**config.mk**
```make
export PLATFORM = ihp-sg13g2
export DESIGN_NAME = des_key_schedule_seq
export DESIGN_NICKNAME = d
export VERILOG_FILES = /design/src/rtl/des_pkg.sv /design/src/rtl/des_pc2.sv /design/src/rtl/des_key_schedule_seq.sv
export SDC_FILE = /design/constraint.sdc
export NUM_CORES = 1
export LEC_CHECK = 0
export BUFFER_PORTS_ARGS = -buffer_cell sg13g2_buf_2
export CORE_MARGIN = 20
export CORE_UTILIZATION = 49
export CTS_BUF_LIST = sg13g2_buf_16
export DETAILED_ROUTE_END_ITERATION = 8
export HOLD_SLACK_MARGIN = 0.06
export PLACE_DENSITY = 0.78
export SETUP_SLACK_MARGIN = 0.4
export SYNTH_ARGS = -nofsm -noshare
export SYNTH_HDL_FRONTEND = slang
export SYNTH_SLANG_ARGS = --single-unit
export TNS_END_PERCENT = 100
```
**constraint.sdc**
```tcl
create_clock -name clk -period 2 [get_ports clk]
set_clock_uncertainty 0.05 [all_clocks]
set_input_delay 0.3 -clock clk [delete_from_list [all_inputs] [get_ports clk]]
set_output_delay 0.3 -clock clk [all_outputs]
set_load 0.1 [all_outputs]
```
**src/rtl/des_pkg.sv**
```systemverilog
// Shared DES key-schedule constants and helpers.
// Tables use DES bit numbering (bit 1 = MSB). Vectors are packed [N-1:0],
// so DES bit p of an N-bit vector lives at index N-p.
package des_pkg;

  localparam int unsigned PC1 [56] = '{
    57, 49, 41, 33, 25, 17,  9,  1, 58, 50, 42, 34, 26, 18,
    10,  2, 59, 51, 43, 35, 27, 19, 11,  3, 60, 52, 44, 36,
    63, 55, 47, 39, 31, 23, 15,  7, 62, 54, 46, 38, 30, 22,
    14,  6, 61, 53, 45, 37, 29, 21, 13,  5, 28, 20, 12,  4
  };

  localparam int unsigned PC2 [48] = '{
    14, 17, 11, 24,  1,  5,  3, 28, 15,  6, 21, 10,
    23, 19, 12,  4, 26,  8, 16,  7, 27, 20, 13,  2,
    41, 52, 31, 37, 47, 55, 30, 40, 51, 45, 33, 48,
    44, 49, 39, 56, 34, 53, 46, 42, 50, 36, 29, 32
  };

  // Rotation amount for round r is at index r-1.
  localparam int unsigned SHIFTS [16] = '{1, 1, 2, 2, 2, 2, 2, 2, 1, 2, 2, 2, 2, 2, 2, 1};

  typedef enum logic [1:0] {IDLE, RUN, DONE} state_e;

  // PC-1: 64-bit key to {C0, D0}; parity bits are simply never selected.
  function automatic logic [55:0] pc1(input logic [63:0] key);
    logic [55:0] cd;
    cd = '0;
    for (int unsigned i = 0; i < 56; i++) begin
      cd[6'(55 - i)] = key[6'(64 - PC1[i])];
    end
    return cd;
  endfunction

  // Rotate one 28-bit half by 1 or 2 positions.
  function automatic logic [27:0] rot28(input logic [27:0] x, input logic left, input logic two);
    logic [27:0] r;
    if (left) r = two ? {x[25:0], x[27:26]} : {x[26:0], x[27]};
    else      r = two ? {x[1:0], x[27:2]}   : {x[0], x[27:1]};
    return r;
  endfunction

endpackage

```
**src/rtl/des_pc2.sv**
```systemverilog
// PC-2 permutation: 56-bit {C, D} to a 48-bit round key.
// Ports: cd (input, C in [55:28], D in [27:0]), subkey (output, 48 bits).
module des_pc2
  import des_pkg::*;
(
  input  logic [55:0] cd,
  output logic [47:0] subkey
);

  always_comb begin
    subkey = '0;
    for (int unsigned i = 0; i < 48; i++) begin
      subkey[6'(47 - i)] = cd[6'(56 - PC2[i])];
    end
  end

endmodule

```
**src/rtl/des_key_schedule_seq.sv**
```systemverilog
// Sequential DES round-key scheduler: one 48-bit subkey per valid/ready
// handshake, K16..K1 (DECRYPT=1) or K1..K16 (DECRYPT=0).
// Ports: clk, reset (async, active high), key_64 [1:64], start (sampled in
// IDLE), subkey [1:48] / subkey_valid / subkey_ready handshake, round_num
// (16 encoded as 0), busy (start accepted .. last handshake), done (1-cycle
// pulse after the final handshake).
module des_key_schedule_seq
  import des_pkg::*;
#(
  parameter bit          DECRYPT = 1'b1,
  parameter int unsigned ROUNDS  = 16
) (
  input  logic        clk,
  input  logic        reset,
  input  logic [1:64] key_64,
  input  logic        start,
  output logic [1:48] subkey,
  output logic        subkey_valid,
  input  logic        subkey_ready,
  output logic [3:0]  round_num,
  output logic        busy,
  output logic        done
);

  localparam logic [3:0] FIRST_ROUND = DECRYPT ? 4'(ROUNDS) : 4'd1;
  localparam logic [3:0] LAST_ROUND  = DECRYPT ? 4'd1 : 4'(ROUNDS);

  state_e      state_q, state_d;
  logic [27:0] c_q, d_q;
  logic [3:0]  round_q;
  logic        load, advance;
  logic [55:0] cd0;
  logic [3:0]  shift_idx;
  logic        shift_two;
  logic [47:0] pc2_out;

  assign cd0 = pc1(key_64);

  // Decrypt undoes s(r) going r -> r-1; encrypt applies s(r+1) going r -> r+1.
  // With 16 encoded as 0, both reduce to a plain 4-bit index.
  assign shift_idx = DECRYPT ? round_q - 4'd1 : round_q;
  assign shift_two = (SHIFTS[shift_idx] == 2);

  always_ff @(posedge clk or posedge reset) begin
    if (reset) state_q <= IDLE;
    else       state_q <= state_d;
  end

  always_comb begin
    state_d      = state_q;
    subkey_valid = 1'b0;
    busy         = 1'b0;
    done         = 1'b0;
    load         = 1'b0;
    advance      = 1'b0;
    case (state_q)
      IDLE: begin
        if (start) begin
          load    = 1'b1;
          state_d = RUN;
        end
      end
      RUN: begin
        subkey_valid = 1'b1;
        busy         = 1'b1;
        if (subkey_ready) begin
          advance = 1'b1;
          if (round_q == LAST_ROUND) state_d = DONE;
        end
      end
      DONE: begin
        done    = 1'b1;
        state_d = IDLE;
      end
      default: state_d = IDLE;
    endcase
  end

  // Decrypt loads C0/D0 directly: after 28 total shifts C16/D16 equal C0/D0.
  always_ff @(posedge clk or posedge reset) begin
    if (reset) begin
      c_q     <= '0;
      d_q     <= '0;
      round_q <= '0;
    end else if (load) begin
      if (DECRYPT) begin
        c_q <= cd0[55:28];
        d_q <= cd0[27:0];
      end else begin
        c_q <= rot28(cd0[55:28], 1'b1, 1'b0);
        d_q <= rot28(cd0[27:0], 1'b1, 1'b0);
      end
      round_q <= FIRST_ROUND;
    end else if (advance && round_q != LAST_ROUND) begin
      c_q     <= rot28(c_q, !DECRYPT, shift_two);
      d_q     <= rot28(d_q, !DECRYPT, shift_two);
      round_q <= DECRYPT ? round_q - 4'd1 : round_q + 4'd1;
    end
  end

  des_pc2 u_pc2 (
    .cd     ({c_q, d_q}),
    .subkey (pc2_out)
  );

  assign subkey    = pc2_out;
  assign round_num = round_q;

endmodule

```
# Word-level counts from Yosys, hierarchy flattened
# Memory sizes are Yosys's and may differ from the RTL's.
# Index checks and enable logic that the tools add are counted.
[totals]
regBits = 62
mem_count = 1
romBits = 512
elab_cells = 40
out_inout_bits = 55
[op_classes]
n_reduce_logical = 4
order_cmp = 1
muxes = 20
n_bitwise = 1
eq_ne = 8
add_sub_neg = 1
[memory_table]
columns = ["memory", "words", "word_bits", "rd", "rd_ports_with_merged_regs", "write_ports", "line_no", "rtl"]
rows = [
  ["(no name shown)", 16, 32, 1, 0, 0, "des_key_schedule_seq.sv:42", "assign shift_two = (SHIFTS[shift_idx] == 2);"],
]
[op_table]
columns = ["op", "count"]
rows = [
  ["two-way mux 28 bit", 6],
  ["two-way mux 32 bit", 2],
  ["equality test 32 x 2 -> 1 bit, second input constant", 1],
  ["two-way mux 4 bit", 2],
  ["two-way mux 1 bit", 6],
  ["two-way mux 2 bit", 3],
  ["!= test 2 bit, second input constant", 3],
  [">= comparator 5 bit, second input constant", 1],
  ["NOT 4 -> 5 bit", 1],
  ["equality test 4 x 1 -> 1 bit, second input constant", 1],
  ["!= test 4 x 1 -> 1 bit, second input constant", 1],
  ["case mux 2 bit (2 select lines)", 1],
  ["subtractor 4 x 1 -> 4 bit, second input constant", 1],
  ["AND reduction 3 bit", 1],
  ["equality test 2 x 1 -> 1 bit, second input constant", 1],
  ["equality test 2 bit, second input constant", 1],
  ["logical NOT 2 bit", 1],
  ["nonzero test 2 bit", 1],
  ["logical AND 1 bit", 1],
]

# Depth between registers and ports, before layout
# Gate-level depths: netlist (run 1).
[depth]
depth_word = 9
ltp_mapped = 8
depth_no_buf = 4

# Cells and area by module
# A second synthesis (run 1) with hierarchy kept.
[unflattened]
cells_unflattened = 465
hier_area_um2 = 6903.8
[by_module_without_submodules]
columns = ["module", "n_inst", "seq_area_each_um2", "area_per_inst_um2", "cells_each"]
rows = [
  ["des_key_schedule_seq", 1, 3037.3, 6555.4, 417],
  ["des_pc2", 1, 0.0, 348.4, 48],
]

# Worst setup path after synthesis (run 1)
# Ideal clock, no wire load.
[synth_timing]
path_kind = "register to output"
startpoint = "register state_q[0]"
endpoint = "output subkey_valid"
path_slack_ns = 0.281
path_buffers = 1
stages_incl_launch_ff = 3
arrival_time_ns = 1.369
required_ns = 1.650
path_cell_list = "dfrbpq_1 > nor2b_1 > buf_1"
[synth_via]
elab_chain_cells = 2
[synth_rtl]
columns = ["item", "line_no", "rtl"]
rows = [
  ["from (decl)", "des_key_schedule_seq.sv:28", "state_e state_q, state_d;"],
  ["from (signal assigned)", "des_key_schedule_seq.sv:46", "else state_q <= state_d;"],
  ["equality test 2 x 1 -> 1 bit", "--", ""],
  ["two-way mux 1 bit", "--", ""],
  ["to (decl)", "des_key_schedule_seq.sv:18", "output logic subkey_valid,"],
]
# No other way between the ends.

# Final worst setup path (run 1)
[layout_timing]
startpoint = "register round_q[0], in the netlist round_num[0]"
endpoint = "register d_q[7]"
[layout_via]
elab_chain_cells = 9
elab_cells_between_ends = 13
[layout_rtl]
columns = ["item", "line_no", "rtl"]
rows = [
  ["from (decl)", "des_key_schedule_seq.sv:30", "logic [3:0] round_q;"],
  ["from (signal assigned)", "des_key_schedule_seq.sv:97", "round_q <= DECRYPT ? round_q - 4'd1 : round_q + 4'd1;"],
  ["subtractor 4 x 1 -> 4 bit", "des_key_schedule_seq.sv:41", "assign shift_idx = DECRYPT ? round_q - 4'd1 : round_q;"],
  ["NOT 4 -> 5 bit (not written as such)", "des_key_schedule_seq.sv:42", ""],
  ["memory (16 x 32 bit) / >= comparator 5 bit (equally long branches)", "--", ""],
  ["two-way mux 32 bit (not written as such) (2 in a row)", "des_key_schedule_seq.sv:42", ""],
  ["equality test 32 x 2 -> 1 bit", "des_key_schedule_seq.sv:42", ""],
  ["two-way mux 28 bit", "des_pkg.sv:39", "else r = two ? {x[1:0], x[27:2]} : {x[0], x[27:1]};"],
  ["two-way mux 28 bit", "des_key_schedule_seq.sv:94", "end else if (advance && round_q != LAST_ROUND) begin"],
  ["two-way mux 28 bit", "des_key_schedule_seq.sv:85", "end else if (load) begin"],
  ["to (signal assigned)", "des_key_schedule_seq.sv:88", "d_q <= cd0[27:0];"],
  ["to (signal assigned)", "des_key_schedule_seq.sv:91", "d_q <= rot28(cd0[27:0], 1'b1, 1'b0);"],
  ["to (signal assigned)", "des_key_schedule_seq.sv:96", "d_q <= rot28(d_q, !DECRYPT, shift_two);"],
  ["to (decl)", "des_key_schedule_seq.sv:29", "logic [27:0] c_q, d_q;"],
]
# Parallel ways exist; a longest one is shown, timed or not. The select of a mux whose other input is x is not followed.
# A chain may end at the register's enable or synchronous reset.

==> metrics.txt, run 1 <==
fin. max-slew vios 0; Die Span Y 159 um; Clock Latency Late Sink 0.21 ns; starting DRC count in detailed routing 380; placed cell area 0.00768 mm2; Required @ worst endpoint 2.03 ns; Worst Hold End c_q[2]$_DFFE_PP0P_; antenna violations before repair 0; P_leak 369 nW; CTS Buf Count 17; vias in the first global route 3,858; WL per Instance 29.1 um; CP dominant cell by count buf_1; total wire length 17,000 um; wire length on Metal2 8480 um; setup tns final 0 ns; Tot GR Track Use 9.05%; slowest cell delay on critical path 0.24 ns; fin cells 583; Pre-antenna DRT Iters 4; worst r2r path cells 6; n_taps 0; Cell Rows 30; hold_buf cts 0; Slew @ Worst Pin 0.302 ns; hold path depth 3; core box area 0.0134 mm2; Buf/Inv on CP 2; count of final setup violators 0; failing checks fanout limit; maximum VDD drop 13.1 mV; CP Launch Type flop; worst path cell trace or2_1, a21o_1, buf_1, buf_1, a221oi_1, o21ai_1; largest fanout on the critical path 8; clk sink count 62; Final Critical Period 1.49 ns; status complete, but fails checks; CP delay by family, top compound AO/OA/AOI/OAI gates; Metal4 WL 981 um; IO Pins 123; HP Start key_64[52]; starting density of the core 51.6%; critical path arrival 1.52 ns; Final Hold Fails 0; kind of critical path reg -> reg; Ys Warns 1; GR Overflow Total 0; P&R area growth vs syn 22.8%; Ant. Diodes 0; register area share after synthesis 44.0%; mapped cell area 0.00690 mm2; global-route wire length before repair 26,300 um; P per Cell Area 1080 mW/mm2; register bit count reported by yosys 62; dpl hpwl 12,900 um; Routed Antenna Nets 0; Rel. slew slack 88.0%; clk slew on worst S/H paths 0.02 ns; Max Clock Freq 671 MHz; syn nets 533; clock root buffer buf_16; Port Buffers 114; # nets final 651; die area 0.0252 mm2; Post-Synthesis Cells 465; gp weighted congestion 0.545; Metal3 WL 7500 um; CTS H-tree depth 4; share of cells above drive strength 1 23.7%; Yosys cell types 22; Final period util 74.5%; Post-Syn Area per Cell 14.8 um2; CP Capture Type flop; DRC Markers 0; worst min-delay path class in -> reg; largest net degree at the start of global routing 17; TritonCTS clock tree done; Vias 3,853; placed cells 564; clock buffer depth 2; worst r2r src round_num[0]$_DFFE_PP0P_; RSZ-0062 raised after global routing no; max-fanout violation count 1; R2R Path End d_q[7]$_DFFE_PP0P_; fin area 0.00848 mm2; MaxCap Viol Count 0; internal reg-to-reg setup slack 0.51 ns; Crit-path slowest cell dfrbpq_1; die width 159 um; DR vias/cell 6.61; Hold WS 0.200 ns
-- final cells by class --
| class | count | area (um2) |
|---|---|---|
| fill | 687 | 4910 |
| clock buffer | 17 | 771 |
| clock inverter | 2 | 10.9 |
| multi-input combinational | 308 | 3020 |
| timing repair buffer | 193 | 1630 |
| inverter | 1 | 7.26 |
| sequential | 62 | 3040 |
-- registers in the layout, summed over array words and instances, names as in the netlist --
name       cells
c_q           28
state_q        2
d_q           28
round_num      4
-- logic make-up (layout without fill, tap and decap cells) --
| group | count (synthesis) | after routing | share of synthesized area, % |
|---|---|---|---|
| AOI/OAI and AO/OA | 173 | 173 | 27.3 |
| xor gates and xnor gates | 3 | 3 | 0.631 |
| and+or+nand+nor | 132 | 132 | 15.8 |
| DFF | 62 | 62 | 44.0 |
| buffers and inverters | 95 | 213 | 12.3 |
-- stage by stage --
step	setup WS (ns)	util (%)	total power, mW
finish	0.510	63.3	9.13
floorplan	0.582	-	6.63
global placement	0.489	57.4	7.28
global route	0.418	63.3	9.54
detailed placement	0.438	57.4	7.41
CTS	0.478	63.2	9.13
-- cell usage in the layout (no fill, tap or decap) --
master,netlist,layout
buf_2,8,116
o21ai_1,112,112
buf_1,76,75
dfrbpq_1,62,61
nor2b_1,59,58
nand2_1,58,58
a221oi_1,56,56
buf_16,0,17
nor2_1,7,7
a21o_1,3,3
xnor2_1,3,3
a21oi_1,2,2
inv_1,1,2
buf_4,2,2
nand2b_1,1,1
or2_1,1,1
nand3b_1,1,1
and2_1,1,1
nor2b_2,0,1
nand3_1,1,1
nor3_1,1,1
inv_2,0,1
and4_1,1,1
nor4_1,1,1
dfrbpq_2,0,1
-- routing by layer --
layer / track usage (%) / vias to the layer above / part of all wire [%]
Metal1: - / 1908 / -
Metal2: 23.0 / 1767 / 50
Metal3: 14.1 / 175 / 44
Metal4: 0.286 / 3 / 5.8
Metal5: 0 / - / 0.19
-- cells in the mapped netlist --
library cell	count	area, um2
or2_1	1	9.07
buf_8	8	189
nor2_1	7	50.8
xnor2_1	3	43.5
nand3_1	1	9.07
nor3_1	1	9.07
nand2_1	58	421
buf_4	2	29.0
nor2b_1	59	535
inv_1	1	5.44
nand3b_1	1	12.7
and4_1	1	14.5
dfrbpq_1	62	3040
a21o_1	3	38.1
o21ai_1	112	1020
nand2b_1	1	9.07
a221oi_1	56	813
a21oi_1	2	18.1
buf_2	8	72.6
buf_1	76	552
nor4_1	1	10.9
and2_1	1	9.07
-- power by group --
part           switching [mW]  internal (mW)
Clock                   0.455           1.23
Combinational            3.24           1.20
Sequential              0.430           2.58
Total                    4.13           5.01
-- worst max-delay path by stage --
stage / startpoint / to / slack [ns] / cells after the start
finish: round_num[0]$_DFFE_PP0P_ / d_q[7]$_DFFE_PP0P_ / 0.51 / 6
CTS: round_num[2]$_DFFE_PP0P_ / d_q[7]$_DFFE_PP0P_ / 0.48 / 6
global placement: subkey_ready / c_q[26]$_DFFE_PP0P_ / 0.49 / 8
detailed placement: subkey_ready / c_q[24]$_DFFE_PP0P_ / 0.44 / 8
global route: state_q[1]$_DFFE_PP0P_ / c_q[25]$_DFFE_PP0P_ / 0.42 / 7
floorplan: round_num[0]$_DFFE_PP0P_ / c_q[23]$_DFFE_PP0P_ / 0.58 / 6
-- tightest hold or removal path, cell delays in order --
cell     delay (ns)
buf_2          0.06
nand2_1        0.03
o21ai_1        0.04
-- what timing repair did --
action / CTS / global route
setup endpoints to repair: 0 / 10
resized for setup: 0 / 3
setup buffers: 0 / 0
Note: power is estimated with default switching activity, not from simulation.
==> inputs of run 2 (changes only) <==
- clock period: 2 -> 1.38 ns (I/O delays scaled with it)
==> run 2 against run 1 <==
  * Largest cell class is now multi-input gates
  * Combinational power up 78%
  * Global-route usage about the same
  * The flow still finishes with violations (fanout limit)
  * Count of clock-buffer cells in the layout unchanged
  * Sequential share of layout area shrank 4.3 points
  * Register-to-register slack lost 0.32 ns
  * Highest routed layer unchanged
  * Die area did not move
  * Final cell count is 9.6% higher
  * Fmax rose by 26%
==> metrics.txt, run 2 (same netlist as run 1, synthesis figures left out) <==
worst min-delay path class in -> reg; Vias 4,068; largest fanout on the critical path 7; dpl ws 0.0267 ns; n_taps 0; antenna violations before repair 0; setup tns final 0 ns; Ant. Diodes 0; share of cells above drive strength 1 34.0%; RSZ-0062 raised after global routing yes; fin. max-slew vios 0; Max Clock Freq 843 MHz; Final Critical Period 1.19 ns; starting DRC count in detailed routing 260; clk sink count 62; Clock Latency Late Sink 0.21 ns; starting density of the core 51.6%; critical path arrival 1.22 ns; clock root buffer buf_16; P_leak 323 nW; commonest non-fill, non-tap cell in the layout buf_2; clock buffer depth 2; CTS H-tree depth 4; total wire length 17,900 um; placed cells 577; Metal4 WL 737 um; WL per Instance 27.9 um; DRC Markers 0; global-route wire length before repair 26,500 um; MaxCap Viol Count 0; CP Capture Type flop; CTS Buf Count 17; DR vias/cell 6.37; wire length on Metal2 9450 um; GR Overflow Total 0; largest net degree at the start of global routing 17; vias in the first global route 3,902; Port Buffers 114; dpl hpwl 12,800 um; status complete, but fails checks; Tot GR Track Use 9.09%; Fill cells 631; TritonCTS clock tree done; maximum VDD drop 16.6 mV; die width 159 um; die area 0.0252 mm2; area of the multi-input gates 0.00306 mm2; Pre-antenna DRT Iters 4; max-fanout violation count 1; core box area 0.0134 mm2; commonest cells after routing, fill and taps aside buf_2 (139), o21ai_1 (112), nand2_1 (58); Required @ worst endpoint 1.41 ns; gp weighted congestion 0.550; Routed Antenna Nets 0; count of final setup violators 0; P per Cell Area 1530 mW/mm2; CP Launch Type flop; Rel. slew slack 90.0%; setup ws final 0.193 ns; hold_buf cts 0; Slew @ Worst Pin 0.250 ns; Cell Rows 30; Final Hold Fails 0; failing checks fanout limit; Final period util 86.0%; fin cells 639; # nets final 694; Die Span Y 159 um; Metal3 WL 7620 um; P&R area growth vs syn 39.8%; kind of critical path reg -> reg; clk slew on worst S/H paths 0.02 ns; Reg area 0.00305 mm2; IO Pins 123
run 2: changes by cell type in the layout (fill, tap and decap cells not counted), moves of 13 or more:
cell	before	now
buf_1	75	53
buf_2	116	139
buf_8	0	34
inv_1	2	15
run 2: final cells by class:
class                      instances  area share, %
clock buffer                      17           7.99
clock inverter                    15          0.846
multi-input combinational        308           31.7
sequential                        62           31.6
inverter                           1          0.113
timing repair buffer             236           27.8
run 2: power breakdown:
part | total [mW] | internal (mW) | switching (mW)
Clock | 2.51 | 1.81 | 0.700
Sequential | 4.35 | 3.75 | 0.596
Combinational | 7.89 | 2.88 | 5.01
Total | 14.8 | 8.44 | 6.31
run 2: metal layers:
metal,share of wire (%),GRT usage [%]
Metal5,0.25,0
Metal4,4.1,0.0357
Metal3,43,13.9
Metal2,53,23.5
run 2: repair_timing:
action,in CTS,in global routing
hold endpoints to repair,0,0
gates resized for setup,68,43
setup endpoints to repair,64,68
setup buffers,20,10
pin swaps,48,41
run 2: final timing paths:
check                                    startpoint                        to  slack, ns  cells after the start
min in group asynchronous                     reset       c_q[26]$_DFFE_PP0P_       0.18                      2
setup reg to reg           round_num[1]$_DFFE_PP0P_        c_q[7]$_DFFE_PP0P_       0.19                      6
hold / removal                           key_64[29]        d_q[7]$_DFFE_PP0P_       0.11                      3
hold reg to reg            round_num[2]$_DFFE_PP0P_  round_num[2]$_DFFE_PP0P_       0.33                      2
max in group asynchronous                     reset    state_q[1]$_DFFE_PP0P_       0.64                      4
setup / recovery           round_num[1]$_DFFE_PP0P_        c_q[7]$_DFFE_PP0P_       0.19                      6
run 2: stage by stage:
stage	instance area [um2]	power, mW	hold slack [ns]	utilization (%)
2_1_floorplan	6980	9.73	0.253	-
3_3_place_gp	7880	10.8	0.278	58.9
3_5_place_dp	7890	10.9	0.281	58.9
4_1_cts	9260	14.2	0.0874	69.1
5_1_grt	9650	15.3	0.0938	72.1
6_report	9650	14.8	0.108	72.1
run 2: worst max-delay path: stages, from the launching register on:
cell	delay, ns
dfrbpq_2	0.19
nand2b_1	0.12
a21o_2	0.22
buf_8	0.12
buf_8	0.08
a221oi_1	0.20
o21ai_1	0.09
==> inputs of run 3 (changes only) <==
==> constraint.sdc (replaced) <==
create_clock -name clk -period 1.38 [get_ports clk]
set_clock_uncertainty 0.05 [all_clocks]
set_input_delay 0.069 -clock clk [delete_from_list [all_inputs] [get_ports clk]]
set_output_delay 0.069 -clock clk [all_outputs]
set_load 0.1 [all_outputs]
==> run 3 against run 2 <==
  * Register-to-register slack got worse by 0.03 ns
  * Sequential share of layout area is 2.5 points lower
  * Power barely moved
  * Worst hold slack got worse by 0.024 ns
  * Sequential power barely moved
  * Combinational power about the same
  * Flip-flop and latch count did not move
  * The flow still finishes with violations (fanout limit)
  * Fmax decreased by 2.4%
  * Non-clock buffer count increased by 44
  * Critical path type unchanged
  * Via count rose by 5.8%
  * Final cell count up 6.9%
==> metrics.txt, run 3 (same netlist as run 1, synthesis figures left out) <==
vias in the first global route 4,259; largest net degree at the start of global routing 17; failing checks fanout limit; Switching Fraction 43.0%; Die Span Y 159 um; placed cell area 0.00775 mm2; WL per Instance 27.8 um; Clock Latency Late Sink 0.21 ns; clk slew on worst S/H paths 0.02 ns; kind of critical path reg -> reg; total wire length 19,000 um; clock buffer depth 2; wire length on Metal2 10,100 um; Ant. Diodes 0; Vias 4,302; Final period util 88.1%; global-route wire length before repair 28,700 um; CTS Buf Count 17; P per Cell Area 1410 mW/mm2; fin cells 683; IO Pins 123; dpl hpwl 12,800 um; fin. max-slew vios 0; setup tns final 0 ns; CP Capture Type flop; internal power 8.41 mW; Rel. slew slack 89.7%; CP Launch Type flop; antenna violations before repair 0; RSZ-0062 raised after global routing yes; Final Hold Fails 0; gp weighted congestion 0.551; count of final setup violators 0; register share of total power 29.6%; Crit-path slowest cell dfrbpq_2; # nets final 738; commonest non-fill, non-tap cell in the layout buf_2; CTS H-tree depth 4; Cell Rows 30; status complete, but fails checks; Tot GR Track Use 9.85%; largest fanout on the critical path 7; placed cells 566; Routed Antenna Nets 0; critical path arrival 1.23 ns; Metal3 WL 7820 um; slowest cell delay on critical path 0.18 ns; core box area 0.0134 mm2; Pwr Total 14.7 mW; MaxCap Viol Count 0; worst min-delay path class in -> async; TritonCTS clock tree done; worst path cell trace nand3b_1, buf_2, buf_2, a21oi_2, buf_8, buf_16, o21ai_1, o21ai_1; CP delay by family, top buffers and inverters; Port Buffers 114; reported net switching power 6.34 mW; Clk pwr share 17.0%; starting DRC count in detailed routing 359; DRC Markers 0; P_leak 300 nW; logic gate share of total power 53.4%; die width 159 um; Slew @ Worst Pin 0.258 ns; Metal4 WL 1080 um; Top Layer Used Metal5; Buf/Inv on CP 4; commonest cells after routing, fill and taps aside buf_2 (135), o21ai_1 (112), nor2b_1 (57), nand2_1 (57), dlygate4sd3_1 (57); die area 0.0252 mm2; Final Critical Period 1.22 ns; clk sink count 62; share of cells above drive strength 1 29.9%; n_taps 0; DR vias/cell 6.30; Required @ worst endpoint 1.40 ns; Max Clock Freq 822 MHz; clock root buffer buf_16; P&R area growth vs syn 51.6%; maximum VDD drop 27.8 mV; fin area 0.0105 mm2; Pre-antenna DRT Iters 4; post-layout util 78.2%; GR Overflow Total 0; max-fanout violation count 1; starting density of the core 51.6%
-- run 3: changes by cell type in the layout (fill, tap and decap cells not counted), moves of 3 or more --
cell | before | now
buf_4 | 7 | 3
dlygate4sd3_1 | 0 | 57
buf_1 | 53 | 56
buf_16 | 20 | 26
buf_2 | 139 | 135
buf_8 | 34 | 20
-- run 3: stage by stage --
step / setup slack [ns] / hold slack [ns]
2_1_floorplan: 0.153 / 0.115
3_3_place_gp: 0.140 / 0.181
3_5_place_dp: 0.0758 / 0.181
4_1_cts: 0.244 / 0.0674
5_1_grt: 0.101 / 0.0606
6_report: 0.164 / 0.0839
-- run 3: layer usage --
| layer | global-route usage [%] | vias to the layer above |
|---|---|---|
| Metal5 | 0 | - |
| Metal4 | 0.179 | 3 |
| Metal3 | 14.4 | 199 |
| Metal2 | 26.2 | 2002 |
| Metal1 | - | 2098 |
-- run 3: path summary, 6_finish.rpt --
path | startpoint | to | slack, ns | cells past startpoint
worst max-delay path | state_q[1]$_DFFE_PP0P_ | c_q[24]$_DFFE_PP0P_ | 0.16 | 8
worst min-delay path | reset | d_q[16]$_DFFE_PP0P_ | 0.08 | 2
worst max register to register | state_q[1]$_DFFE_PP0P_ | c_q[24]$_DFFE_PP0P_ | 0.16 | 8
worst min register to register | c_q[25]$_DFFE_PP0P_ | c_q[25]$_DFFE_PP0P_ | 0.33 | 2
max in group asynchronous | reset | c_q[9]$_DFFE_PP0P_ | 0.70 | 4
min in group clk | start | c_q[7]$_DFFE_PP0P_ | 0.20 | 5
-- run 3: what timing repair did --
action | 4_1_cts | 5_1_grt
pin swaps | 89 | 36
setup buffers | 21 | 7
setup endpoints to repair | 62 | 62
hold buffers | 57 | 0
resized for setup | 81 | 17
endpoints found under the hold margin | 58 | 0
-- run 3: area by class of cell --
type                            instances  area (um2)
Clock buffer                           17         771
Clock inverter                         15        81.6
Fill cell                             516        2920
Inverter                                1        7.26
Multi-Input combinational cell        308        3080
Sequential cell                        62        3050
Timing Repair Buffer                  280        3490
-- run 3: power by group through the flow --
stage,Combinational (mW),Clock [mW],Sequential (mW)
final,7.87,2.51,4.37
after global routing,8.24,2.60,4.46
after CTS,7.54,2.53,4.34
after detailed placement,6.44,0,4.36
after global placement,6.29,0,4.35
after floorplan,5.35,0,4.29
